### src/rtl/cronometro_pkg.sv
// Shared types and helpers for the stopwatch control unit.
package cronometro_pkg;

    typedef enum logic [1:0] {
        IDLE = 2'd0,
        RUN  = 2'd1,
        STOP = 2'd2
    } crono_state_t;

    localparam int unsigned LAP_W = 2;

    // Lap write pointer advance; the oldest slot is reused after the last one.
    function automatic logic [LAP_W-1:0] lap_ptr_next(
        input logic [LAP_W-1:0] ptr,
        input logic [LAP_W-1:0] last
    );
        return (ptr == last) ? '0 : LAP_W'(ptr + LAP_W'(1));
    endfunction

endpackage

### src/rtl/key_debounce.sv
// Raw active-low key: 2-FF synchroniser, debounce filter and one-cycle press pulse.
module key_debounce #(
    parameter int unsigned DEB_CYCLES = 1000000
) (
    input  logic clk,
    input  logic rst_n,
    input  logic key_n,
    output logic press
);

    localparam int unsigned   CNT_W    = (DEB_CYCLES > 1) ? $clog2(DEB_CYCLES) : 1;
    localparam logic [CNT_W-1:0] CNT_LAST = CNT_W'(DEB_CYCLES - 1);

    logic             r_meta;
    logic             r_sync;
    logic             r_deb;
    logic [CNT_W-1:0] r_cnt;
    logic             r_press;

    // Debounced level follows the synchronised level only after DEB_CYCLES unbroken cycles.
    always_ff @(posedge clk or negedge rst_n) begin
        if (!rst_n) begin
            r_meta  <= 1'b1;
            r_sync  <= 1'b1;
            r_deb   <= 1'b1;
            r_cnt   <= '0;
            r_press <= 1'b0;
        end else begin
            r_meta  <= key_n;
            r_sync  <= r_meta;
            r_press <= 1'b0;
            if (r_sync == r_deb) begin
                r_cnt <= '0;
            end else if (r_cnt == CNT_LAST) begin
                r_cnt   <= '0;
                r_deb   <= r_sync;
                r_press <= ~r_sync;
            end else begin
                r_cnt <= CNT_W'(r_cnt + CNT_W'(1));
            end
        end
    end

    assign press = r_press;

endmodule

### src/rtl/cronometro_ctrl.sv
// Stopwatch control: key conditioning, IDLE/RUN/STOP sequencing, centisecond tick,
// lap write strobes and display view validation.
module cronometro_ctrl
    import cronometro_pkg::*;
#(
    parameter int unsigned TICK_DIV   = 500000,
    parameter int unsigned DEB_CYCLES = 1000000,
    parameter int unsigned N_LAPS     = 3
) (
    input  logic             clk,
    input  logic             rst_n,
    input  logic             key_ss_n,
    input  logic             key_lap_n,
    input  logic             key_clr_n,
    input  logic [LAP_W-1:0] sw_view,
    output logic             tick,
    output logic             cnt_clr,
    output logic             lap_we,
    output logic [LAP_W-1:0] lap_idx,
    output logic [LAP_W-1:0] lap_cnt,
    output logic [LAP_W-1:0] disp_sel,
    output logic             running
);

    localparam int unsigned      PRE_W    = (TICK_DIV > 1) ? $clog2(TICK_DIV) : 1;
    localparam logic [PRE_W-1:0] PRE_LAST = PRE_W'(TICK_DIV - 1);
    localparam logic [LAP_W-1:0] LAP_MAX  = LAP_W'(N_LAPS);
    localparam logic [LAP_W-1:0] LAP_LAST = LAP_W'(N_LAPS - 1);

    logic w_ss_p;
    logic w_lap_p;
    logic w_clr_p;

    key_debounce #(.DEB_CYCLES(DEB_CYCLES)) u_deb_ss (
        .clk   (clk),
        .rst_n (rst_n),
        .key_n (key_ss_n),
        .press (w_ss_p)
    );

    key_debounce #(.DEB_CYCLES(DEB_CYCLES)) u_deb_lap (
        .clk   (clk),
        .rst_n (rst_n),
        .key_n (key_lap_n),
        .press (w_lap_p)
    );

    key_debounce #(.DEB_CYCLES(DEB_CYCLES)) u_deb_clr (
        .clk   (clk),
        .rst_n (rst_n),
        .key_n (key_clr_n),
        .press (w_clr_p)
    );

    crono_state_t     r_state;
    logic [PRE_W-1:0] r_presc;
    logic [LAP_W-1:0] r_wptr;
    logic             r_tick;
    logic             r_cnt_clr;
    logic             r_lap_we;
    logic [LAP_W-1:0] r_lap_idx;
    logic [LAP_W-1:0] r_lap_cnt;
    logic [LAP_W-1:0] r_disp_sel;
    logic             r_running;

    crono_state_t     w_state_nxt;
    logic [PRE_W-1:0] w_presc_nxt;
    logic [LAP_W-1:0] w_wptr_nxt;
    logic             w_tick_nxt;
    logic             w_cnt_clr_nxt;
    logic             w_lap_we_nxt;
    logic [LAP_W-1:0] w_lap_idx_nxt;
    logic [LAP_W-1:0] w_lap_cnt_nxt;
    logic [LAP_W-1:0] w_disp_sel_nxt;
    logic             w_running_nxt;

    always_ff @(posedge clk or negedge rst_n) begin
        if (!rst_n) begin
            r_state    <= IDLE;
            r_presc    <= '0;
            r_wptr     <= '0;
            r_tick     <= 1'b0;
            r_cnt_clr  <= 1'b0;
            r_lap_we   <= 1'b0;
            r_lap_idx  <= '0;
            r_lap_cnt  <= '0;
            r_disp_sel <= '0;
            r_running  <= 1'b0;
        end else begin
            r_state    <= w_state_nxt;
            r_presc    <= w_presc_nxt;
            r_wptr     <= w_wptr_nxt;
            r_tick     <= w_tick_nxt;
            r_cnt_clr  <= w_cnt_clr_nxt;
            r_lap_we   <= w_lap_we_nxt;
            r_lap_idx  <= w_lap_idx_nxt;
            r_lap_cnt  <= w_lap_cnt_nxt;
            r_disp_sel <= w_disp_sel_nxt;
            r_running  <= w_running_nxt;
        end
    end

    always_comb begin
        w_state_nxt   = r_state;
        w_presc_nxt   = r_presc;
        w_wptr_nxt    = r_wptr;
        w_cnt_clr_nxt = 1'b0;
        w_lap_we_nxt  = 1'b0;
        w_lap_idx_nxt = r_lap_idx;
        w_lap_cnt_nxt = r_lap_cnt;

        case (r_state)
            IDLE: begin
                if (w_ss_p) w_state_nxt = RUN;
            end
            RUN: begin
                if (w_ss_p) w_state_nxt = STOP;
                // A lap press coinciding with stop is still captured.
                if (w_lap_p) begin
                    w_lap_we_nxt  = 1'b1;
                    w_lap_idx_nxt = r_wptr;
                    w_wptr_nxt    = lap_ptr_next(r_wptr, LAP_LAST);
                    if (r_lap_cnt < LAP_MAX) w_lap_cnt_nxt = LAP_W'(r_lap_cnt + LAP_W'(1));
                end
            end
            STOP: begin
                if (w_ss_p) begin
                    w_state_nxt = RUN;
                end else if (w_clr_p) begin
                    w_state_nxt   = IDLE;
                    w_cnt_clr_nxt = 1'b1;
                    w_wptr_nxt    = '0;
                    w_lap_idx_nxt = '0;
                    w_lap_cnt_nxt = '0;
                end
            end
            default: w_state_nxt = IDLE;
        endcase

        // Prescaler advances in RUN, freezes in STOP, is pinned to zero in IDLE.
        if (w_state_nxt == IDLE) begin
            w_presc_nxt = '0;
        end else if (r_state == RUN) begin
            w_presc_nxt = (r_presc == PRE_LAST) ? '0 : PRE_W'(r_presc + PRE_W'(1));
        end

        w_tick_nxt     = (w_state_nxt == RUN) && (w_presc_nxt == PRE_LAST);
        w_running_nxt  = (w_state_nxt == RUN);
        w_disp_sel_nxt = (sw_view <= r_lap_cnt) ? sw_view : '0;
    end

    assign tick     = r_tick;
    assign cnt_clr  = r_cnt_clr;
    assign lap_we   = r_lap_we;
    assign lap_idx  = r_lap_idx;
    assign lap_cnt  = r_lap_cnt;
    assign disp_sel = r_disp_sel;
    assign running  = r_running;

endmodule

### config.mk
export PLATFORM = asap7
export DESIGN_NAME = cronometro_ctrl
export DESIGN_NICKNAME = d
export VERILOG_FILES = /design/src/rtl/cronometro_pkg.sv /design/src/rtl/key_debounce.sv /design/src/rtl/cronometro_ctrl.sv
export SDC_FILE = /design/constraint.sdc
export NUM_CORES = 1
export LEC_CHECK = 0
export ABC_AREA = 1
export CORE_UTILIZATION = 40
export CORNER = WC
export CTS_CLUSTER_SIZE = 16
export DETAILED_ROUTE_END_ITERATION = 10
export DONT_BUFFER_PORTS = 1
export RECOVER_POWER = 100
export SETUP_SLACK_MARGIN = 15.0
export SKIP_CTS_REPAIR_TIMING = 1
export SYNTH_ARGS = -nofsm -noshare
export SYNTH_HDL_FRONTEND = slang
export SYNTH_SLANG_ARGS = --single-unit
### constraint.sdc
# times in ps, capacitances in fF
create_clock -name clk -period 480 [get_ports clk]
set_input_delay 144 -clock clk [delete_from_list [all_inputs] [get_ports clk]]
set_output_delay 144 -clock clk [all_outputs]
set_load 3 [all_outputs]
* After elaboration in Yosys (flattened, before gate mapping)
Cells that the tools add are included.
** Cells by class
- Order comparisons :: 2
- Add/subtract/negate cells :: 6
- Bitwise operators :: 6
- Reductions and logical operators :: 9
- Equal/unequal tests :: 16
- Mux-type cells :: 36
** Operators by type and width (number)
- 2-to-1 mux 20 bit :: 6
- adder 20 x 1 -> 20 bit, second input constant :: 3
- == test 20 bit, second input constant :: 3
- 2-to-1 mux 19 bit :: 3
- == test 19 bit, second input constant :: 2
- 2-to-1 mux 2 bit :: 12
- adder 19 x 1 -> 19 bit, second input constant :: 1
- case mux 2 bit (2 select lines) :: 3
- 2-to-1 mux 1 bit :: 11
- inverter 1 bit :: 6
- case mux 2 bit (3 select lines) :: 1
- AND reduction 2 bit :: 3
- AND reduction 5 bit :: 1
- adder 2 x 1 -> 2 bit, second input constant :: 2
- == test 2 x 1 -> 1 bit, second input constant :: 2
- == test 2 bit, second input constant :: 2
- logical NOT 2 bit :: 2
- != test 2 x 1 -> 1 bit, second input constant :: 2
- != test 2 bit, second input constant :: 2
- AND reduction 4 bit :: 1
- == test 1 bit :: 3
- less-or-equal comparator 2 bit :: 1
- < comparator 2 bit, second input constant :: 1
- nonzero test 2 bit :: 1
- logical AND 1 bit :: 1
** Word-level totals
- Register bits :: 105
- Word-level logic and storage cells :: 100
- Output and inout port bits :: 10
- Bits of input ports :: 7

* Depth between registers and ports, before layout
Gate-level depths: netlist of run 1.
- Word-level depth :: 7
- Mapped depth :: 11
- Mapped depth without buffers :: 11

* Hierarchy
From an unflattened synthesis of run 1, not the netlist that was laid out.
** Unflattened totals
- Cells, all modules :: 714
- Area total of the unflattened synthesis :: 98.605 um^2
** By module, submodules not included
- key_debounce :: instances 3, area each 22.526 um^2, seq. area each 9.098 um^2, cells each 160
- cronometro_ctrl :: instances 1, area each 31.026 um^2, seq. area each 12.131 um^2, cells each 234

* Worst setup path before layout of run 1
Ideal clock, no wire load.
- Path kind :: reg-to-reg
- From :: register r_state[0]
- To :: register r_tick (netlist: tick)
- Setup slack :: -11.5 ps
- Arrival :: 477.2 ps
- Setup time :: 14.2 ps
- Period minus slack after synthesis :: 491.5 ps
- Stages on the path, launching flop included :: 12
- Required time :: 465.8 ps
- Buffers on the path :: 1
- Cells stage by stage :: DFFASRHQNx1 INVx5 NAND2x2 NOR2x1 NAND2x1 NOR2x1 NAND2x1 AND3x1 BUFx3 NOR2x1 NAND3x2 NOR3x2
** Between the ends
- Longest elaborated chain between the ends :: 7
- Elaborated cells on any way between the ends :: 14
- Those cells by class :: 4 x eq/ne; 7 x mux; 3 x reduce/logical
** Ends and longest elaborated chain
- start: declaration :: line cronometro_ctrl.sv:55 : crono_state_t r_state;
- start signal: assignment :: line cronometro_ctrl.sv:90 : r_state <= w_state_nxt;
- 2-to-1 mux 2 bit :: line cronometro_ctrl.sv:129 : end else if (w_clr_p) begin
- 2-to-1 mux 2 bit :: line cronometro_ctrl.sv:127 : if (w_ss_p) begin
- case mux 2 bit (3 select lines) :: line cronometro_ctrl.sv:112 : case (r_state)
- logical NOT 2 bit :: line cronometro_ctrl.sv:141 : if (w_state_nxt == IDLE) begin
- 2-to-1 mux 19 bit (*) :: line cronometro_ctrl.sv:141
- net w_presc_nxt[10] :: line cronometro_ctrl.sv:67 : logic [PRE_W-1:0] w_presc_nxt;
- == test 19 bit (*) :: line cronometro_ctrl.sv:147 : w_tick_nxt = (w_state_nxt == RUN) && (w_presc_nxt == PRE_LAST);
- logical AND 1 bit (*) :: line cronometro_ctrl.sv:147
- net w_tick_nxt :: line cronometro_ctrl.sv:69 : logic w_tick_nxt;
- end signal: assignment :: line cronometro_ctrl.sv:93 : r_tick <= w_tick_nxt;
- end: declaration :: line cronometro_ctrl.sv:58 : logic r_tick;
Mark *: on every way through the listed nets, which the timed path passes. The rest lies on a longest branch.
A chain may end at the register's enable or synchronous reset.

* Final worst setup path of run 1
- From :: register r_state[0]
- To :: register r_tick (netlist: tick)
** Between the ends
- Elaborated cells on any way between the ends :: 14
- Those cells by class :: 4 x eq/ne; 7 x mux; 3 x reduce/logical
** RTL lines
- == test 2 bit, or another cell as far along :: line cronometro_ctrl.sv:112
- case mux 2 bit (3 select lines) (*) :: line cronometro_ctrl.sv:112
- net w_state_nxt[1] :: line cronometro_ctrl.sv:66 : crono_state_t w_state_nxt;
- logical NOT 2 bit :: line cronometro_ctrl.sv:141
- 2-to-1 mux 19 bit :: line cronometro_ctrl.sv:141
- == test 19 bit :: line cronometro_ctrl.sv:147
- logical AND 1 bit (*) :: line cronometro_ctrl.sv:147
- net w_tick_nxt :: line cronometro_ctrl.sv:69
Marked as above.

==> results of run 1 <==
## critical path, delay by kind of cell, from the launching register on
kind,cells,cell delay (ps)
AND/OR/NAND/NOR,5,141
AO/OA/AOI/OAI,3,137
flip-flops,1,107
buffers and inverters,2,55
## cells in the final DEF, fill, tap and decap left out, types with 2 or more instances in the layout
cell type    synthesis  routed
BUFx4                0       9
NOR2x1              74      70
AND3x2               0       6
TIEHIx1              1     104
AO21x1              21      21
OR3x1                4       4
AND3x1              60      53
INVx2                3       6
INVx1              107     104
OR2x2                3       3
NOR2x2               3       7
NAND2x1             76      73
BUFx3                1       3
AOI211x1             2       2
NOR3x1               2       2
AOI21x1             21      21
OAI21x1             12      12
INVx5                1       3
XOR2x2               8       8
NAND2x2              1       4
AND2x2              28      28
OA21x2              20      20
DFFASRHQNx1        104     104
OA211x2              3       3
AND5x1               4       4
OR4x1                3       3
AND4x1              13      13
NAND3x1             11      11
XNOR2x2              3       3
BUFx2                6      42
## metrics by stage
step                      utilization  worst slack [ps]  hold slack, ps  instance area, um2
final                           0.476              9.16            11.2                95.6
after global routing            0.476             -5.00            2.92                95.6
after CTS                       0.466             -11.7            1.32                93.5
after detailed placement        0.455             -5.64            69.2                91.5
after global placement          0.455              6.11            67.4                91.5
after floorplan                     -             -9.18            67.2                87.0
## power groups by stage
stage | sequential [uW] | clock (uW) | combinational, uW
3_5_place_dp | 120 | 0 | 13.7
2_1_floorplan | 120 | 0 | 12.1
6_report | 116 | 111 | 16.0
4_1_cts | 116 | 114 | 13.8
5_1_grt | 116 | 120 | 17.2
3_3_place_gp | 120 | 0 | 13.7
## state kept, by name (all words and copies together), names as in the netlist, 2 cells and up
| register | count |
|---|---|
| r_wptr | 2 |
| r_state | 2 |
| u_deb_ss.r_cnt | 20 |
| r_presc | 19 |
| lap_idx | 2 |
| u_deb_lap.r_cnt | 20 |
| disp_sel | 2 |
| lap_cnt | 2 |
| u_deb_clr.r_cnt | 20 |
## cell families (layout without fill, tap and decap cells)
group                  after synthesis  in the layout
other                                1            104
buffers and inverters              118            173
AND/OR/NAND/NOR                    284            284
AO/OA/AOI/OAI                       82             82
XOR/XNOR                            11             11
flip-flops                         104            104
## area by class of cell
class                           count  area (um2)  area share
Inverter                          111        5.00      0.0523
Clock buffer                        9       0.919     0.00961
Clock inverter                      7        1.15      0.0121
Tie cell                          104        4.55      0.0476
Multi-Input combinational cell    377        38.0       0.398
Timing Repair Buffer               46        3.47      0.0363
Tap cell                          104        3.03      0.0317
Sequential cell                   104        39.4       0.413
## worst max path at each step
stage,startpoint,end,slack [ps]
after floorplan,r_state[0]$_DFF_PN0_,tick$_DFF_PN0_,-9
final,r_state[0]$_DFF_PN0_,tick$_DFF_PN0_,9
after detailed placement,r_state[0]$_DFF_PN0_,lap_cnt[0]$_DFFE_PN0P_,-6
after global placement,r_state[0]$_DFF_PN0_,tick$_DFF_PN0_,6
after CTS,r_state[0]$_DFF_PN0_,lap_cnt[0]$_DFFE_PN0P_,-12
after global routing,r_state[0]$_DFF_PN0_,tick$_DFF_PN0_,-5
## layer usage
metal | share of wire | vias up | routed length (um) | GRT usage
M7 | 0 | - | 0 | 0
M6 | 0 | 0 | 0 | 0
M5 | 0.017 | 0 | 24 | 0.0155
M4 | 0.053 | 16 | 73 | 0.0162
M3 | 0.50 | 154 | 684 | 0.129
M2 | 0.43 | 2955 | 589 | 0.154
M1 | - | 2097 | - | -
==> impl_metrics.tcl, run 1 <==
set metrics [dict create \
    path_clk_slew_ps 49 \
    clock_path_buffers 2 \
    dieArea_um2 267 \
    synth_simple_gate_area_share 0.325 \
    crit_path_max_incr_delay_ps 107 \
    start_kind "flop" \
    crit_chain "BUFx6f > INVx5 > NAND2x2 > OAI22x1 > NOR2x2 > AOI21x1 > OAI21x1 > NOR2x1 > NAND3x2 > NOR3x2" \
    gp_congestion 0.558 \
    synth.avg_cell_area_um2 0.137 \
    cts_tree "built" \
    synth_comb_area_leader "simple AND/OR/NAND/NOR gates" \
    fin_worst_skew_ps 7.55 \
    drive_gt1_frac 0.203 \
    synthFlopType "DFFASRHQNx1" \
    synth_area_leader_cell "DFFASRHQNx1" \
    setup_viol_count_final 0 \
    clock-sinks 104 \
    power.leakage_uw 0.919 \
    drtPass1Iterations 3 \
    async_reset_ff_frac 1.00 \
    worst_slew_pin_slew_ps 145 \
    ys_ff_latch 104 \
    r2r_start "r_state[0]$_DFF_PN0_" \
    drc 0 \
    ir_worst_vdd_uv 1410 \
    power_frac_comb 0.066 \
    drtAntennaViolNets 0 \
    area_growth_pct 16.0 \
    grt_pass1_wl_mm 2.25 \
    vias 5222 \
    grt_pass1_vias 4890 \
    cts_made_buffers 9 \
    drv_slew 0 \
    p_clk_frac 0.456 \
    rsz0062_at_grt "yes" \
    power_density_mw_per_mm2 2540 \
    fmax_mhz 2120 \
    synth_cells 600 \
    h-tree-depth 3 \
    fin_crit_ps 471 \
    crit_slowest_cell "DFFASRHQNx1" \
    die_h_um 16.3 \
    synthTopCellsByCount "107 x INVx1, 104 x DFFASRHQNx1, 76 x NAND2x1, 74 x NOR2x1, 60 x AND3x1" \
    dp_hpwl_mm 1.02 \
    ios 17 \
    total_power_uw 242 \
    grt_usage 0.0645 \
    cap_violations 0 \
    final.setup.tns_ps 0 \
    antenna_cells 0 \
    power_frac_seq 0.478 \
    worstRegToRegCells 10 \
    fillerInstances 1075 \
    synth_adder_area_share 0 \
    cts_root_buf "BUFx4" \
    synth-xor-area-share 0.0214 \
    wl_per_cell_um 1.59 \
    p_sw_uw 86.8 \
    wl_mm 1.37 \
    synth_top_area_frac 0.479 \
    synth_warnings 1 \
    synth_area_um2 82.3 \
    die_w_um 16.3 \
    critPathArrivalTime_ps 542 \
    outcome "completed" \
    end_kind "flop" \
    cp.required_ps 552 \
    rows 52 \
    synth_compound_area_frac 0.107 \
    insertion_delay_ps 100 \
    internal_power_uw 155 \
    finalHoldViolations 0 \
    synthTopCellsByArea "DFFASRHQNx1 48%, NAND2x1 8.1%, NOR2x1 7.9%" \
    r2r-end "tick$_DFF_PN0_" \
    grt.overflow.total 0 \
    path_max_fanout 6 \
    rrSetupSlack_ps 9 \
    yosysUniqueCellTypes 33 \
    io_buffers 0 \
    hold_class "in2async" \
    drt_iter0_drc 148 \
    synth-seq-area-share 0.479 \
    nNetsFinal 760 \
    start_util 0.410 \
    criticalPathCategory "reg2reg" \
    p_sw_frac 0.358 \
    yosysMostFrequentCell "INVx1" \
    slew_headroom 0.545 \
    post-route-period-util 0.981 \
    grt_max_degree 105 \
    viasPerCell 6.06 \
    core_region_area_um2 201 \
    finalNonFillerCells 862 \
    place_inst 827 \
]
Power figures use the tool's default switching activity.
==> run 2, diff against run 1 <==
clock period = 420 ps   (was 480 ps; I/O delays follow)
==> impl_metrics.tcl, run 2 (same netlist as run 1, synthesis figures left out) <==
set metrics [dict create \
    outcome "finished, violations left" \
    violations "negative setup slack" \
    fmax_mhz 2280 \
    drc 0 \
    worst_slew_pin_slew_ps 260 \
    cts_tree "built" \
    viasPerCell 6.00 \
    final_common_cell "BUFx2" \
    vias 5679 \
    critPathArrivalTime_ps 532 \
    core_region_area_um2 201 \
    dieArea_um2 267 \
    drtAntennaViolNets 0 \
    nNetsFinal 844 \
    placed_area_um2 98.6 \
    fin_worst_skew_ps 8.20 \
    finalHoldViolations 0 \
    io_buffers 0 \
    cp.required_ps 514 \
    whs_ps 9.68 \
    ir_worst_vdd_uv 1360 \
    finalNonFillerCells 946 \
    start_kind "flop" \
    grt.overflow.total 0 \
    power.leakage_uw 1.14 \
    fin_crit_ps 439 \
    wl_per_cell_um 1.50 \
    clock_path_buffers 2 \
    criticalPathCategory "reg2reg" \
    antenna_cells 0 \
    clock-sinks 104 \
    drt_iter0_drc 73 \
    final_area_um2 105 \
    rsz0062_at_grt "yes" \
    drtPass1Iterations 3 \
    slew_headroom 0.189 \
    cts_root_buf "BUFx4" \
    grt_pass1_vias 5247 \
    grt_usage 0.0661 \
    r2r_start "r_state[1]$_DFF_PN0_" \
    path_clk_slew_ps 48 \
    wl_mm 1.42 \
    die_w_um 16.3 \
    cap_violations 0 \
    ios 17 \
    place_inst 896 \
    power_density_mw_per_mm2 2710 \
    layout_setup_ws_ps -18.5 \
    rows 52 \
    insertion_delay_ps 100 \
    cts_made_buffers 9 \
    end_kind "flop" \
    grt_max_degree 105 \
    worstRegToRegCells 10 \
    setup_viol_count_final 5 \
    drive_gt1_frac 0.318 \
    die_h_um 16.3 \
    gp_congestion 0.558 \
    path_max_fanout 4 \
    start_util 0.410 \
    h-tree-depth 3 \
    area_growth_pct 27.5 \
    startpoint "r_state[1]$_DFF_PN0_" \
    hold_class "in2async" \
    biggestRegsByFlops "u_deb_clr.r_cnt x20, u_deb_lap.r_cnt x20, u_deb_ss.r_cnt x20" \
    drv_slew 0 \
    dp_hpwl_mm 1.05 \
    grt_pass1_wl_mm 2.33 \
    post-route-period-util 1.04 \
    mostFrequentLayoutCells "107 x BUFx2, 104 x DFFASRHQNx1, 104 x TIEHIx1" \
]
run 2: cell count changes in the layout (fill, tap and decap cells not counted), sizes merged:
cell,previous run,this run
BUF,55,141
CKINVDC,2,3
INV,116,113
run 2: cell type report:
class	count	area (um2)
Tap cell	104	3.03
Clock inverter	5	1.17
Multi-Input combinational cell	377	40.1
Inverter	111	5.23
Sequential cell	104	39.4
Fill cell	1056	95.9
Tie cell	104	4.55
Timing Repair Buffer	130	10.3
Clock buffer	11	1.20
run 2: worst max-delay path, cell delays in order, from the launching register on:
cell and delay, ps:
DFFASRHQNx1 108, BUFx3 41, NAND2x2 31, NOR2x2 30
NAND2x2 27, NOR2x2 27, NAND2x1 28, AND3x1 49
NOR2x1 32, NAND3x2 32, NOR3x2 26
run 2: worst paths after layout:
| path | to | slack [ps] |
|---|---|---|
| min in group clk | disp_sel[0]$_DFF_PN0_ | 14 |
| max in group asynchronous | u_deb_clr.r_meta$_DFF_PN1_ | 227 |
| worst min register to register | u_deb_ss.r_sync$_DFF_PN1_ | 60 |
| worst max-delay path | tick$_DFF_PN0_ | -19 |
| worst min-delay path | u_deb_lap.r_sync$_DFF_PN1_ | 10 |
| worst max register to register | tick$_DFF_PN0_ | -19 |
run 2: stage by stage:
step	utilization	TNS, ps	setup WS (ps)	total power, uW
5_1_grt	0.522	-280	-32.1	297
2_1_floorplan	-	-329	-68.8	151
4_1_cts	0.503	-93.3	-34.0	281
3_5_place_dp	0.491	-28.0	-25.2	154
3_3_place_gp	0.491	-14.0	-14.0	154
6_report	0.522	-28.0	-18.5	285
run 2: routing by layer:
metal | vias to the layer above | global-route usage | wire length, um
M3 | 166 | 0.135 | 729
M2 | 3232 | 0.155 | 598
M1 | 2264 | - | -
M4 | 17 | 0.0128 | 66
M6 | 0 | 0 | 0
M5 | 0 | 0.0205 | 27
M7 | - | 0 | 0
run 2: power breakdown:
| group | switching [uW] | internal, uW | total [uW] |
|---|---|---|---|
| Sequential | 1.23 | 131 | 132 |
| Combinational | 16.2 | 7.11 | 24.2 |
| Clock | 81.1 | 47.1 | 128 |
| Total | 98.5 | 185 | 285 |
